===== src/rtl/arb_pkg.sv =====
// Constants shared between the bus arbiter and its per-master requesters.
package arb_pkg;

  localparam int ARB_N  = 4;
  localparam int ARB_IW = $clog2(ARB_N);

  typedef logic [1:0] state_t;

  localparam logic [1:0] ST_IDLE    = 2'd0;
  localparam logic [1:0] ST_BUSY    = 2'd1;
  localparam logic [1:0] ST_RELEASE = 2'd2;

  localparam logic [ARB_IW-1:0] GNT_IDX_M0 = 2'd0;
  localparam logic [ARB_IW-1:0] GNT_IDX_M1 = 2'd1;
  localparam logic [ARB_IW-1:0] GNT_IDX_M2 = 2'd2;
  localparam logic [ARB_IW-1:0] GNT_IDX_M3 = 2'd3;

  // Index of the asserted bit of a one-hot arbiter grant vector.
  function automatic logic [ARB_IW-1:0] gnt_index(input logic [ARB_N-1:0] gnt);
    gnt_index = '0;
    for (int i = 0; i < ARB_N; i++) begin
      if (gnt[i]) gnt_index = ARB_IW'(i);
    end
  endfunction

endpackage


===== src/rtl/req_timeout_cnt.sv =====
// Counts consecutive ungranted cycles; expire_o flags the last cycle before abort.
module req_timeout_cnt #(
  parameter int TIMEOUT = 64
) (
  input  logic clk,
  input  logic rst,
  input  logic clear_i,
  input  logic inc_i,
  output logic expire_o
);

  localparam int TW = (TIMEOUT > 0) ? $clog2(TIMEOUT + 1) : 1;

  generate
    if (TIMEOUT == 0) begin : g_off
      logic w_unused;
      assign w_unused = &{1'b0, clk, rst, clear_i, inc_i};
      assign expire_o = 1'b0;
    end else begin : g_on
      localparam logic [TW-1:0] TERM = TW'(TIMEOUT - 1);
      logic [TW-1:0] r_tcnt;

      always_ff @(posedge clk) begin
        if (rst) begin
          r_tcnt <= '0;
        end else if (clear_i) begin
          r_tcnt <= '0;
        end else if (inc_i) begin
          r_tcnt <= r_tcnt + TW'(1);
        end
      end

      assign expire_o = (r_tcnt == TERM);
    end
  endgenerate

endmodule


===== src/rtl/bus_requester.sv =====
// Master-side burst agent: requests the arbiter, counts beats on granted cycles,
// releases the bus after the final beat or after a grant timeout.
//
//  state   | meaning
//  IDLE    | waiting for a command, cmd_ready_o high
//  BUSY    | req_o high, beats transfer on gnt_i cycles
//  RELEASE | req_o low for one cycle, stale grants ignored
module bus_requester
  import arb_pkg::*;
#(
  parameter int AW      = 16,
  parameter int LW      = 4,
  parameter int TIMEOUT = 64
) (
  input  logic          clk,
  input  logic          rst,
  input  logic          cmd_valid_i,
  output logic          cmd_ready_o,
  input  logic [AW-1:0] cmd_addr_i,
  input  logic [LW-1:0] cmd_len_i,
  output logic          req_o,
  input  logic          gnt_i,
  output logic          beat_o,
  output logic [AW-1:0] addr_o,
  output logic          last_o,
  output logic          done_o,
  output logic          timeout_o,
  output logic          busy_o
);

  state_t        r_state;
  logic [AW-1:0] r_addr;
  logic [LW-1:0] r_remain;
  logic          r_done;
  logic          r_timeout;

  logic w_in_busy;
  logic w_accept;
  logic w_beat;
  logic w_last;
  logic w_expire;

  assign w_in_busy   = (r_state == ST_BUSY);
  assign cmd_ready_o = (r_state == ST_IDLE) & ~rst;
  assign w_accept    = cmd_valid_i & cmd_ready_o;
  assign w_beat      = w_in_busy & gnt_i;
  assign w_last      = w_beat & (r_remain == '0);

  assign req_o     = w_in_busy;
  assign busy_o    = (r_state != ST_IDLE);
  assign beat_o    = w_beat;
  assign last_o    = w_last;
  assign addr_o    = r_addr;
  assign done_o    = r_done;
  assign timeout_o = r_timeout;

  req_timeout_cnt #(
    .TIMEOUT (TIMEOUT)
  ) u_tcnt (
    .clk      (clk),
    .rst      (rst),
    .clear_i  (w_accept | w_beat),
    .inc_i    (w_in_busy & ~gnt_i),
    .expire_o (w_expire)
  );

  // A beat always takes priority over an expiring timeout in the same cycle.
  always_ff @(posedge clk) begin
    if (rst) begin
      r_state   <= ST_IDLE;
      r_addr    <= '0;
      r_remain  <= '0;
      r_done    <= 1'b0;
      r_timeout <= 1'b0;
    end else begin
      r_done    <= 1'b0;
      r_timeout <= 1'b0;
      case (r_state)
        ST_IDLE: begin
          if (w_accept) begin
            r_addr   <= cmd_addr_i;
            r_remain <= cmd_len_i;
            r_state  <= ST_BUSY;
          end
        end
        ST_BUSY: begin
          if (w_beat) begin
            r_addr <= r_addr + AW'(1);
            if (w_last) begin
              r_state <= ST_RELEASE;
              r_done  <= 1'b1;
            end else begin
              r_remain <= r_remain - LW'(1);
            end
          end else if (w_expire) begin
            r_state   <= ST_RELEASE;
            r_timeout <= 1'b1;
          end
        end
        ST_RELEASE: r_state <= ST_IDLE;
        default:    r_state <= ST_IDLE;
      endcase
    end
  end

endmodule

===== config.mk =====
export PLATFORM = ihp-sg13g2
export DESIGN_NAME = bus_requester
export DESIGN_NICKNAME = d
export VERILOG_FILES = /design/src/rtl/arb_pkg.sv /design/src/rtl/req_timeout_cnt.sv /design/src/rtl/bus_requester.sv
export SDC_FILE = /design/constraint.sdc
export NUM_CORES = 1
export LEC_CHECK = 0
export BUFFER_PORTS_ARGS = -buffer_cell sg13g2_buf_4
export CORE_MARGIN = 17
export CORE_UTILIZATION = 55
export CTS_CLUSTER_DIAMETER = 40
export DETAILED_ROUTE_END_ITERATION = 8
export PLACE_DENSITY = 0.81
export SETUP_SLACK_MARGIN = 0.05
export SKIP_LAST_GASP = 1
export SLEW_MARGIN = 10
export SYNTH_ARGS = -nofsm -noshare
export SYNTH_HDL_FRONTEND = slang
export SYNTH_SLANG_ARGS = --single-unit
export TNS_END_PERCENT = 100

===== constraint.sdc =====
create_clock -name clk -period 1.4 [get_ports clk]
set_input_delay 0.21 -clock clk [delete_from_list [all_inputs] [get_ports clk]]
set_output_delay 0.21 -clock clk [all_outputs]
set_load 0.005 [all_outputs]

; Word-level counts from Yosys, hierarchy flattened
; Cells that the tools add are included.
[totals]
in_bits = 24
word_cells = 50
register_bits = 31
output_inout_bits = 23
[classes]
bitwise = 10
reduce_logical = 10
muxes = 14
addsub = 3
n_eq_ne = 7
[op_table]
columns = operator, n
row1 = two-way mux 16 bit, 2
row2 = one-hot mux 16 bit (2 select lines), 1
row3 = "adder 16 x 1 -> 16 bit, second input constant", 1
row4 = two-way mux 4 bit, 3
row5 = two-way mux 2 bit, 4
row6 = one-hot mux 4 bit (2 select lines), 1
row7 = "adder 7 x 1 -> 7 bit, second input constant", 1
row8 = "== test 7 x 6 -> 1 bit, second input constant", 1
row9 = AND reduction 3 bit, 2
row10 = OR reduction 3 bit, 2
row11 = bitwise AND 1 bit, 5
row12 = zero test 4 bit, 1
row13 = "inequality test 2 bit, second input constant", 2
row14 = NOT 1 bit, 4
row15 = one-hot mux 2 bit (2 select lines), 1
row16 = AND reduction 4 bit, 1
row17 = nonzero test 2 bit, 2
row18 = "subtractor 4 x 1 -> 4 bit, second input constant", 1
row19 = "inequality test 3 x 1 -> 1 bit, second input constant", 1
row20 = "inequality test 3 bit, second input constant", 1
row21 = "== test 2 x 1 -> 1 bit, second input constant", 1
row22 = zero test 2 bit, 1
row23 = two-way mux 1 bit, 2
row24 = "inequality test 2 x 1 -> 1 bit, second input constant", 1
row25 = 2 further kinds, 2

; Depth between registers and ports, before layout
; Gate-level depths: netlist (run 1).
[logic_depth]
ltp_word = 6
mapped_depth = 7

; Modules after synthesis
; From an unflattened synthesis (run 1), not the netlist that was laid out.
[hier_totals]
cells_unflattened = 237
hier_area_um2 = 3458.1
[by_module_without_submodules]
columns = module, seq_area_each_um2, instances, area_each_um2, cells_per_inst
row1 = bus_requester, 1175.7, 1, 2813.9, 200
row2 = req_timeout_cnt, 342.9, 1, 644.1, 37

; Worst setup path after synthesis (run 1)
; Ideal clock, no wire load.
[synth_path]
kind = flip-flop to flip-flop
from = reg r_addr[4], in the netlist addr_o[4]
to = reg r_addr[11], in the netlist addr_o[11]
synth_period_minus_slack_ns = 1.047
t_arrival_ns = 0.919
required_ns = 1.272
setup_time_ns = 0.128
path_stages_with_launch = 6
path_slack_ns = 0.353
n_path_buf = 1
path_cell_list = dfrbpq_1 > nand4_1 > buf_2 > nor4_1 > mux2_1 > o21ai_1
[synth_between]
elab_chain_cells = 3
[synth_rtl]
columns = item, line_no
row1 = "start, declared", bus_requester.sv:32  ; logic [AW-1:0] r_addr;
row2 = "start signal, assigned", bus_requester.sv:81  ; r_addr <= cmd_addr_i;
row3 = "start signal, assigned", bus_requester.sv:88  ; r_addr <= r_addr + AW'(1);
row4 = adder 16 x 1 -> 16 bit, bus_requester.sv:88
row5 = two-way mux 16 bit, bus_requester.sv:87  ; if (w_beat) begin
row6 = one-hot mux 16 bit (2 select lines), bus_requester.sv:78  ; case (r_state)
; No other way between the ends. The select of a mux whose other input is x is not followed.
; A chain may end at the register's enable or synchronous reset.

; Final worst setup path (run 1)
[layout_path]
from = reg r_remain[3]
to = out last_o
[layout_between]
elab_chain_cells = 2
[layout_rtl]
columns = item, line_no
row1 = "start, declared", bus_requester.sv:33  ; logic [LW-1:0] r_remain;
row2 = "start signal, assigned", bus_requester.sv:82  ; r_remain <= cmd_len_i;
row3 = "start signal, assigned", bus_requester.sv:93  ; r_remain <= r_remain - LW'(1);
row4 = zero test 4 bit, bus_requester.sv:47  ; assign w_last = w_beat & (r_remain == '0);
row5 = bitwise AND 1 bit, bus_requester.sv:47
row6 = "end, declared", bus_requester.sv:25  ; output logic last_o,
; No other way between the ends.

==> metrics.md, run 1 <==
| Metric | Value |
|---|---|
| Status | completed |
| CP Launch Type | flip-flop |
| Yosys cell types | 36 |
| Crit path from | r_remain[3] |
| CTS Root Cell | buf_4 |
| H-tree levels | 3 |
| CP Data Arrival Time | 1050 ps |
| Initial DRT Pass Iterations | 4 |
| GP Congestion | 0.474 |
| Startpoint of the worst hold path | gnt_i |
| Commonest non-fill, non-tap cell in the layout | buf_4 |
| Clk_skew | 1.67 ps |
| DR vias/cell | 6.08 |
| Core area | 6020 um2 |
| Vias in the first global route | 1956 |
| Setup Crit Path Kind | reg -> out |
| Num CTS Buffers | 9 |
| Highest clock rate | 795 MHz |
| Fill cell count | 273 |
| Crit-path max FO | 4 |
| Worst min path class | in -> reg |
| Post-Place Cell Area | 4450 um2 |
| Final Hold Viols | 0 |
| Share of layout cells above drive strength 1 | 19.0% |
| IR drop worst, VDD | 5.60 mV |
| Total grt overflow | 0 |
| Vias | 2011 |
| Clock Tree Buf Depth | 2 |
| WL Metal2 | 3920 um |
| Die area | 13000 um2 |
| Crit. End Element | output pin |
| Post-route ant nets | 0 |
| Synth Area per Inst | 15.0 um2 |
| Post-route setup TNS | 0 ps |
| Post-Synthesis Cells | 235 |
| Die width | 114 um |
| Fin crit share | 89.9% |
| Wire per inst | 22.6 um |
| Least-Margin Pin Slew | 390 ps |
| CTS Sinks | 31 |
| Area of the multi-input gates | 1820 um2 |
| Power Density | 471 nW/um2 |
| Port Buffer Count | 46 |
| WP data required | 1190 ps |
| Total wire length | 7480 um |
| Ys Warns | 1 |
| Final Slew Violations | 0 |
| Post-synthesis sequential area ratio | 43.0% |
| Top Layer Used | Metal5 |
| RSZ-0062 raised after global routing | no |
| CP max stage delay | 330 ps |
| Crit-path cells | nor4_1, nor2b_1, buf_4 |
| Reg clk slew, reported paths | 40 ps |
| Final net count | 356 |
| First-iteration detailed-routing DRC count | 86 |
| Number of diodes | 0 |
| TritonCTS clock tree | built |
| Post-synthesis register bit count | 31 |
| Netlist Area Pre-Place | 3530 um2 |
| Residual DRC count | 0 |
| Crit path time final | 1260 ps |
| FF/Latch Area | 1520 um2 |
| Top-Level Pins | 47 |
| Fin util | 76.3% |
| Row count | 20 |
| Hold Buf Count CTS | 0 |
| Tapcell Cnt | 0 |
| Final HPWL DP | 5940 um |
| Initial Util | 58.6% |
| Setup-failing EPs final | 0 |
| Leakage power | 117 nW |
| CP max stage cell | nor4_1 |
| DR WL Metal4 | 212 um |
| Pins over their fanout limit | 0 |
| MaxCap Viol Count | 0 |
| Primary FF master, synth | dfrbpq_1 |
| Largest net degree at the start of global routing | 9 |
| Slew HR | 84.4% |
| Final Cell Area | 4600 um2 |
| Die H | 114 um |
| Metal3 WL | 3310 um |
| Worst-Skew Late Latency | 220 ps |
| Area grow syn2layout | 30.2% |
| Initial antenna violation count | 0 |
| Most frequent cells in the layout | buf_4, dfrbpq_1, tiehi |
| R2r startpoint | r_state[1] |
| GRT Resource Usage Total | 8.12% |
| First-pass GRT wire length | 11800 um |
## power breakdown
group	internal [mW]	switching, mW
Clock	0.237	0.213
Sequential	1.29	0.0580
Combinational	0.182	0.184
## Yosys cell counts, types with 2 or more instances
| cell | count | share of area, % |
|---|---|---|
| and4_1 | 2 | 0.82 |
| buf_1 | 5 | 1.0 |
| a21oi_1 | 9 | 2.3 |
| and2_1 | 4 | 1.0 |
| inv_1 | 14 | 2.2 |
| nand2_1 | 18 | 3.7 |
| nor3_1 | 12 | 3.1 |
| mux2_1 | 3 | 1.5 |
| nor2_1 | 18 | 3.7 |
| buf_2 | 3 | 0.77 |
| nor4_2 | 2 | 1.2 |
| a22oi_1 | 9 | 2.8 |
| a221oi_1 | 7 | 2.9 |
| xnor2_1 | 3 | 1.2 |
| or2_1 | 5 | 1.3 |
| or4_1 | 2 | 0.82 |
| and3_1 | 3 | 1.1 |
| nand4_1 | 11 | 3.4 |
| o21ai_1 | 24 | 6.2 |
| nor4_1 | 5 | 1.5 |
| xor2_1 | 4 | 1.6 |
| nor2_2 | 2 | 0.62 |
| nand3_1 | 11 | 2.8 |
| a21o_1 | 8 | 2.9 |
| nand2b_1 | 4 | 1.0 |
| nand3b_1 | 3 | 1.1 |
| dfrbpq_1 | 31 | 43 |
| or3_1 | 2 | 0.72 |
| nor2b_1 | 4 | 1.0 |
## per-stage QoR
step / std cells / worst slack (ps) / total power [mW] / hold WS (ps)
after global routing: 331 / 81.9 / 2.25 / 190
after global placement: 319 / 249 / 1.72 / 313
after CTS: 329 / 79.2 / 2.17 / 187
after detailed placement: 319 / 215 / 1.72 / 321
final: 331 / 142 / 2.16 / 198
after floorplan: 265 / 353 / 1.54 / 282
## worst max-delay path: cells and delay by family, from the launching register on
family | cells | cell delay (ps)
buffers and inverters | 1 | 110
flip-flops | 1 | 210
AND/OR/NAND/NOR | 2 | 520
## logic make-up (layout without fill, tap and decap cells)
kind of cell | Yosys count | after routing | synth area share [%]
simple gates | 110 | 110 | 29.7
mux | 3 | 3 | 1.54
xor+xnor | 7 | 7 | 2.88
flops | 31 | 31 | 43.0
compound gates | 58 | 58 | 17.4
buf+inv | 25 | 91 | 5.24
other cells | 1 | 31 | 0.206
## layer usage
layer / track usage (%) / vias to the layer above
Metal1: - / 1037
Metal3: 12.7 / 58
Metal2: 20.7 / 912
Metal4: 0 / 4
Metal5: 0 / -
## final timing paths
kind / endpoint / slack (ps) / cells after the start
hold / removal: done_o / 200 / 3
hold reg to reg: u_tcnt.g_on.r_tcnt[0] / 330 / 2
setup / recovery: last_o / 140 / 3
setup reg to reg: addr_o[7] / 260 / 6
## state kept, by name (all words and copies together), names as in the netlist
signal	flops
done_o	1
u_tcnt.g_on.r_tcnt	7
r_remain	4
addr_o	16
timeout_o	1
r_state	2
## timing repair
| item | CTS | global route |
|---|---|---|
| resized for setup | 0 | 0 |
| setup buffers | 0 | 2 |
| setup endpoints to repair | 0 | 1 |
## area by class of cell
cell class                 instances  area share (%)
clock buffer                       9            2.84
tie                               31            4.90
multi-input combinational        178            39.6
sequential                        31            33.0
timing repair buffer              66            17.7
clock inverter                     1           0.118
inverter                          15            1.82
Power figures use the tool's default switching activity.
==> run 2, diff against run 1 <==
- REMOVE_ABC_BUFFERS: default -> 1
==> run 2 against run 1 <==
  * Sequential cell count is the same
  * Register-to-register slack lost 60 ps
  * Worst setup slack lost 33 ps
  * Final cell count shrank 0.30%
  * Combinational power grew 2%
  * Critical path depth is the same
  * Sequential power is essentially flat
  * Utilization grew 0.060 points
  * Worst hold slack gained 4.3 ps
  * Via count grew 0.65%
  * First-iteration DRC count grew 70%
  * Clock power is essentially flat
  * Highest routed layer unchanged
==> metrics.md, run 2 (synthesis gave the netlist of run 1 again) <==
| Metric | Value |
|---|---|
| Final Slew Violations | 0 (unchanged) |
| Worst-Skew Late Latency | 220 ps (about the same) |
| Max reg flops | 16 (unchanged) |
| CP Launch Type | flip-flop |
| R2r startpoint | addr_o[2] |
| Post-route setup TNS | 0 ps (unchanged) |
| Pins over their fanout limit | 0 (unchanged) |
| IR drop worst, VDD | 5.93 mV (+5.9%) |
| Initial Util | 58.6% (unchanged) |
| Status | completed |
| Worst path bufs/invs | 1 (unchanged) |
| CP max stage cell | nor4_1 |
| Crit. End Element | output pin |
| CP Data Arrival Time | 1080 ps (+30 ps) |
| Residual DRC count | 0 (unchanged) |
| TritonCTS clock tree | built |
| Most Crowded Layer GR | Metal2 |
| Metal4 usage | 0.0740% (+0.074 points) |
| Commonest non-fill, non-tap cell in the layout | buf_4 |
| Leakage power | 113 nW (-3.8%) |
| Num CTS Buffers | 9 (unchanged) |
| Worst min-delay path endpoint | done_o |
| Core area | 6020 um2 (unchanged) |
| Share of power burned in registers | 61.9% (-0.4 points) |
| CTS Root Cell | buf_4 |
| Global Route Metal2 Usage | 23.6% (+2.9 points) |
| GRT Resource Usage Total | 8.79% (+0.67 points) |
| Setup Crit Path Kind | reg -> out |
| Die H | 114 um (unchanged) |
| DR vias/cell | 6.13 (+0.95%) |
| Reg clk slew, reported paths | 40 ps (about the same) |
| Area grow syn2layout | 30.3% (about the same) |
| Worst R2R Path Depth | 6 (unchanged) |
| Final net count | 355 (-0.28%) |
| Startpoint of the worst hold path | gnt_i |
| Switching share of power | 21.4% (+0.32 points) |
| Die width | 114 um (unchanged) |
| Port Buffer Count | 46 (unchanged) |
| Worst min path class | in -> reg |
| Row count | 20 (unchanged) |
| GR Layer Usage Metal3 | 12.8% (+0.11 points) |
| MaxCap Viol Count | 0 (unchanged) |
| Number of diodes | 0 (unchanged) |
| Setup-failing EPs final | 0 (unchanged) |
| FF-to-FF End | addr_o[13] |
| Metal3 WL | 3410 um (+2.9%) |
| Highest clock rate | 775 MHz (-2.5%) |
| WP data required | 1190 ps (about the same) |
| Power Density | 473 nW/um2 (+0.43%) |
| Share of layout cells above drive strength 1 | 20.0% (+0.97 points) |
| Vias | 2024 (+0.65%) |
| Vias in the first global route | 1997 (+2.1%) |
| Crit-path max FO | 5 (+1) |
| Clock Tree Buf Depth | 2 (unchanged) |
| Initial antenna violation count | 0 (unchanged) |
| Tapcell Cnt | 0 (unchanged) |
| Total grt overflow | 0 (unchanged) |
| CTS Sinks | 31 (unchanged) |
| Comb pwr share | 17.2% (+0.3 points) |
| Fin crit share | 92.2% (+2.3 points) |
| First-iteration detailed-routing DRC count | 146 (+70%) |
| WL Metal2 | 4140 um (+5.6%) |
| Top-Level Pins | 47 (unchanged) |
| RSZ-0062 raised after global routing | no |
| Wire per inst | 23.9 um (+5.9%) |
| H-tree levels | 3 (unchanged) |
| Family with the most delay on the worst path | simple AND/OR/NAND/NOR gates |
| Slew HR | 84.2% (-0.28 points) |
| Die area | 13000 um2 (unchanged) |
| Worst Hold Slack | 202 ps (+4.26 ps) |
| Fill cell count | 297 (+8.8%) |
| Largest net degree at the start of global routing | 9 (unchanged) |
| DR WL Metal4 | 307 um (+45%) |
| First-pass GRT wire length | 12700 um (+7.7%) |
| Final HPWL DP | 6120 um (+3.1%) |
| R2r setup slk | 200 ps (-60 ps) |
| Crit path time final | 1290 ps (+32.6 ps) |
| Post-route ant nets | 0 (unchanged) |
| Crit-path cells | nor4_1, nor2b_1, buf_4 |
| Least-Margin Pin Slew | 397 ps (+6.97 ps) |
| Total wire length | 7890 um (+5.6%) |
| Clock power share | 20.8% (about the same) |
| Final Hold Viols | 0 (unchanged) |
| P_sw | 0.465 mW (+2.0%) |
| Internal power | 1.71 mW (+0.10%) |
| Most frequent cells in the layout | buf_4, dfrbpq_1, tiehi |
| Worst hold stages | 3 (unchanged) |
| GP Congestion | 0.493 (+4.0%) |
| Initial DRT Pass Iterations | 4 (unchanged) |
| Clk_skew | 6.18 ps (+4.51 ps) |
| CP max stage delay | 360 ps (+30 ps) |
==> run 2: cell count changes in the layout (fill, tap and decap cells not counted) <==
| cell | before | now |
|---|---|---|
| buf_4 | 55 | 56 |
| buf_2 | 0 | 2 |
| buf_1 | 20 | 16 |
==> run 2: what timing repair did <==
action / in CTS / in global routing
gates resized for setup: 0 / 1
setup endpoints to repair: 1 / 2
setup buffers: 1 / 1
hold buffers: 0 / 0
pin swaps: 0 / 1
cloned: 0 / 0
==> run 2: power groups by stage <==
stage          Clock, mW  Sequential [mW]  Combinational (mW)
2_1_floorplan          0             1.34               0.176
3_3_place_gp           0             1.36               0.357
3_5_place_dp           0             1.36               0.364
4_1_cts            0.463             1.35               0.369
5_1_grt            0.490             1.35               0.413
6_report           0.453             1.35               0.374
==> run 2: area by class of cell <==
class	count	area, um2	area share [%]
Clock buffer	9	131	2.84
Clock inverter	1	5.44	0.118
Inverter	15	83.5	1.81
Multi-Input combinational cell	178	1820	39.6
Sequential cell	31	1520	33.0
Tie cell	31	225	4.89
Timing Repair Buffer	65	816	17.8
==> run 2: worst max-delay path by stage <==
stage | startpoint | to | slack, ps | cells after the start
CTS | r_remain[3] | last_o | 130 | 3
global placement | gnt_i | r_remain[1] | 220 | 6
finish | r_remain[0] | last_o | 110 | 3
detailed placement | r_state[0] | addr_o[5] | 170 | 6
global route | r_remain[3] | last_o | 70 | 3
floorplan | r_state[0] | u_tcnt.g_on.r_tcnt[5] | 20 | 5
==> run 2: through the flow <==
stage / util (%) / power, mW / setup WS, ps / area [um2] / std cells
floorplan: - / 1.52 / 15.7 / 3650 / 255
detailed placement: 73.7 / 1.72 / 166 / 4440 / 318
global route: 76.4 / 2.26 / 70.3 / 4600 / 330
global placement: 73.7 / 1.71 / 217 / 4440 / 318
finish: 76.4 / 2.17 / 109 / 4600 / 330
CTS: 76.1 / 2.18 / 131 / 4580 / 329
==> run 2: worst register-to-register path, stage delays in order (launching register included) <==
cell	delay [ps]
dfrbpq_1	250
nand4_1	130
buf_1	170
buf_1	130
nor4_2	160
nand4_1	160
nand3_1	80
==> run 2: metal layers <==
layer	up-vias	part of all wire, %
Metal1	1038	-
Metal2	899	52
Metal3	82	43
Metal4	5	3.9
Metal5	-	0.43
==> run 3, diff against run 2 <==
- CORE_UTILIZATION: 55 -> 50
- GPL_TIMING_DRIVEN: default -> 0
- PLACE_DENSITY: 0.81 -> 0.86
- clock period: 1.4 -> 1.1 ns (I/O delays scaled with it)
==> run 3 against run 2 <==
  * The run now ends with setup timing unresolved
  * Register-to-register slack worse by 250 ps
  * Routed wire length up 29%
  * Via count up 21%
  * Sequential share of layout area down 3.9 points
  * Global-route usage about the same
  * Clock-buffer cell count unchanged
  * Sequential power up 28%
  * Critical path depth up 4
  * Largest cell class unchanged
==> metrics.md, run 3 (synthesis gave the netlist of run 1 again) <==
| Metric | Value |
|---|---|
| IR drop worst, VDD | 7.21 mV (+22%) |
| Vias in the first global route | 2096 (+5.0%) |
| Initial DRT Pass Iterations | 5 (+1) |
| Final HPWL DP | 5900 um (-3.5%) |
| First-pass GRT wire length | 13500 um (+6.4%) |
| Clk_skew | 13.6 ps (+7.46 ps) |
| Failing checks | setup timing |
| CP Launch Type | flip-flop |
| Worst min path class | in -> reg |
| Most frequent cells in the layout | buf_4, buf_1, tiehi |
| FF/Latch Area | 1540 um2 (+1.6%) |
| Switching share of power | 22.9% (+1.5 points) |
| P_sw | 0.688 mW (+48%) |
| Setup-failing EPs final | 13 (+13) |
| Fin crit share | 104% |
| Tapcell Cnt | 0 (unchanged) |
| Largest net degree at the start of global routing | 9 (unchanged) |
| Clock Tree Buf Depth | 2 (unchanged) |
| Crit path from | r_state[0] |
| Commonest non-fill, non-tap cell in the layout | buf_4 |
| DR WL Metal4 | 1570 um (+410%) |
| Top Layer Used | Metal5 |
| Setup Crit Path Kind | reg -> reg |
| Total grt overflow | 0 (unchanged) |
| Area of the multi-input gates | 1900 um2 (+4.6%) |
| Worst Hold Slack | 156 ps (-46.6 ps) |
| Die area | 13900 um2 (+7.0%) |
| Crit-path max FO | 5 (unchanged) |
| Reg clk slew, reported paths | 50 ps (about the same) |
| Number of diodes | 0 (unchanged) |
| Vias | 2451 (+21%) |
| Wire per inst | 27.5 um (+15%) |
| Die width | 118 um (+3.4%) |
| WP data required | 1220 ps (+30 ps) |
| Power Density | 567 nW/um2 (+20%) |
| Final net count | 396 (+12%) |
| WL Metal2 | 4920 um (+19%) |
| Post-route ant nets | 0 (unchanged) |
| Leakage power | 132 nW (+17%) |
| Highest clock rate | 871 MHz |
| Initial antenna violation count | 0 (unchanged) |
| CP Capture Point | r_remain[1] |
| GP Congestion | 0.453 (-8.2%) |
| Crit path time final | 1150 ps |
| Core area | 6630 um2 (+10%) |
| Final Hold Viols | 0 (unchanged) |
| Final Slew Violations | 0 (unchanged) |
| Clock power share | 19.7% (-1.1 points) |
| Share of power burned in registers | 57.5% (-4.4 points) |
| Share of layout cells above drive strength 1 | 31.8% (+12 points) |
| Internal power | 2.32 mW (+36%) |
| Die H | 118 um (+3.4%) |
| Initial Util | 53.3% (-5.4 points) |
| Fill cell count | 250 (-16%) |
| FF-to-FF End | r_remain[1] |
| RSZ-0062 raised after global routing | yes |
| MaxCap Viol Count | 0 (unchanged) |
| R2r setup slk | -50 ps (-250 ps) |
| Slew HR | 90.4% (+6.3 points) |
| Port Buffer Count | 46 (unchanged) |
| CP Data Arrival Time | 1270 ps (+190 ps) |
| Pre-CTS WS | -466 ps (-632 ps) |
| GRT Resource Usage Total | 8.80% (+0.016 points) |
| Pins over their fanout limit | 0 (unchanged) |
| Status | complete, but fails checks |
| TritonCTS clock tree | built |
| Max reg flops | 16 (unchanged) |
| Num CTS Buffers | 9 (unchanged) |
| Worst-Skew Late Latency | 240 ps (+20 ps) |
| Row count | 21 (+5.0%) |
| CTS Sinks | 31 (unchanged) |
| Residual DRC count | 0 (unchanged) |
| DR vias/cell | 6.61 (+7.7%) |
| H-tree levels | 3 (unchanged) |
| Metal3 WL | 3690 um (+8.3%) |
| CTS Root Cell | buf_4 |
| Area grow syn2layout | 50.0% |
| PnR worst setup slack | -48.2 ps (-158 ps) |
| Least-Margin Pin Slew | 240 ps (-157 ps) |
| Crit. End Element | flip-flop |
| Hold Buf Count CTS | 0 (unchanged) |
| First-iteration detailed-routing DRC count | 287 (+97%) |
| Total wire length | 10200 um (+29%) |
| Comb pwr share | 22.8% (+5.6 points) |
| Worst R2R Path Depth | 7 (+1) |
| R2r startpoint | r_state[0] |
| Top-Level Pins | 47 (unchanged) |
run 3: cell types whose count changed in the layout (fill, tap and decap cells not counted), sizes merged:
cell / change
buf: +41
run 3: worst min-delay path by stage:
stage	cells after the start	from	slack [ps]	to
global placement	2	r_remain[2]	300	r_remain[2]
CTS	3	cmd_addr_i[12]	150	addr_o[12]
global route	3	cmd_addr_i[13]	140	addr_o[13]
finish	3	cmd_addr_i[13]	160	addr_o[13]
floorplan	1	rst	220	addr_o[1]
detailed placement	2	r_remain[2]	310	r_remain[2]
run 3: stage by stage:
stage	power, mW	TNS, ps	instances	utilization, %	instance area (um2)
2_1_floorplan	1.94	-3570	255	-	3650
3_3_place_gp	2.16	-15780	301	65.1	4310
3_5_place_dp	2.19	-7350	317	66.8	4430
4_1_cts	2.87	0	351	74.5	4940
5_1_grt	3.11	-1180	371	79.9	5300
6_report	3.01	-365	371	79.9	5300
run 3: area by class of cell:
cell class                 count  share of cell area, %
sequential                    31                   29.1
clock buffer                   9                   2.47
tie                           31                   4.25
multi-input combinational    178                   35.9
inverter                      15                   1.92
timing repair buffer         106                   26.2
clock inverter                 1                  0.103
run 3: worst max-delay path, stage by stage, from the launching register on:
cell	delay (ps)
dfrbpq_2	210
buf_8	80
nand3b_1	130
buf_2	140
or2_1	150
buf_1	90
a221oi_1	140
a21o_1	100
run 3: power by group through the flow:
stage / registers (mW) / clock network, mW / logic, mW
2_1_floorplan: 1.71 / 0 / 0.224
3_3_place_gp: 1.73 / 0 / 0.437
3_5_place_dp: 1.73 / 0 / 0.459
4_1_cts: 1.72 / 0.584 / 0.566
5_1_grt: 1.74 / 0.644 / 0.733
6_report: 1.73 / 0.593 / 0.684
run 3: layer usage:
metal,track usage (%),vias up
Metal1,-,1119
Metal2,24.0,1084
Metal3,11.8,242
Metal4,1.12,6
Metal5,0,-
run 3: timing repair:
item,CTS,global route
setup endpoints to repair,33,30
pin swaps,12,37
gates resized for setup,39,40
setup buffers,26,22
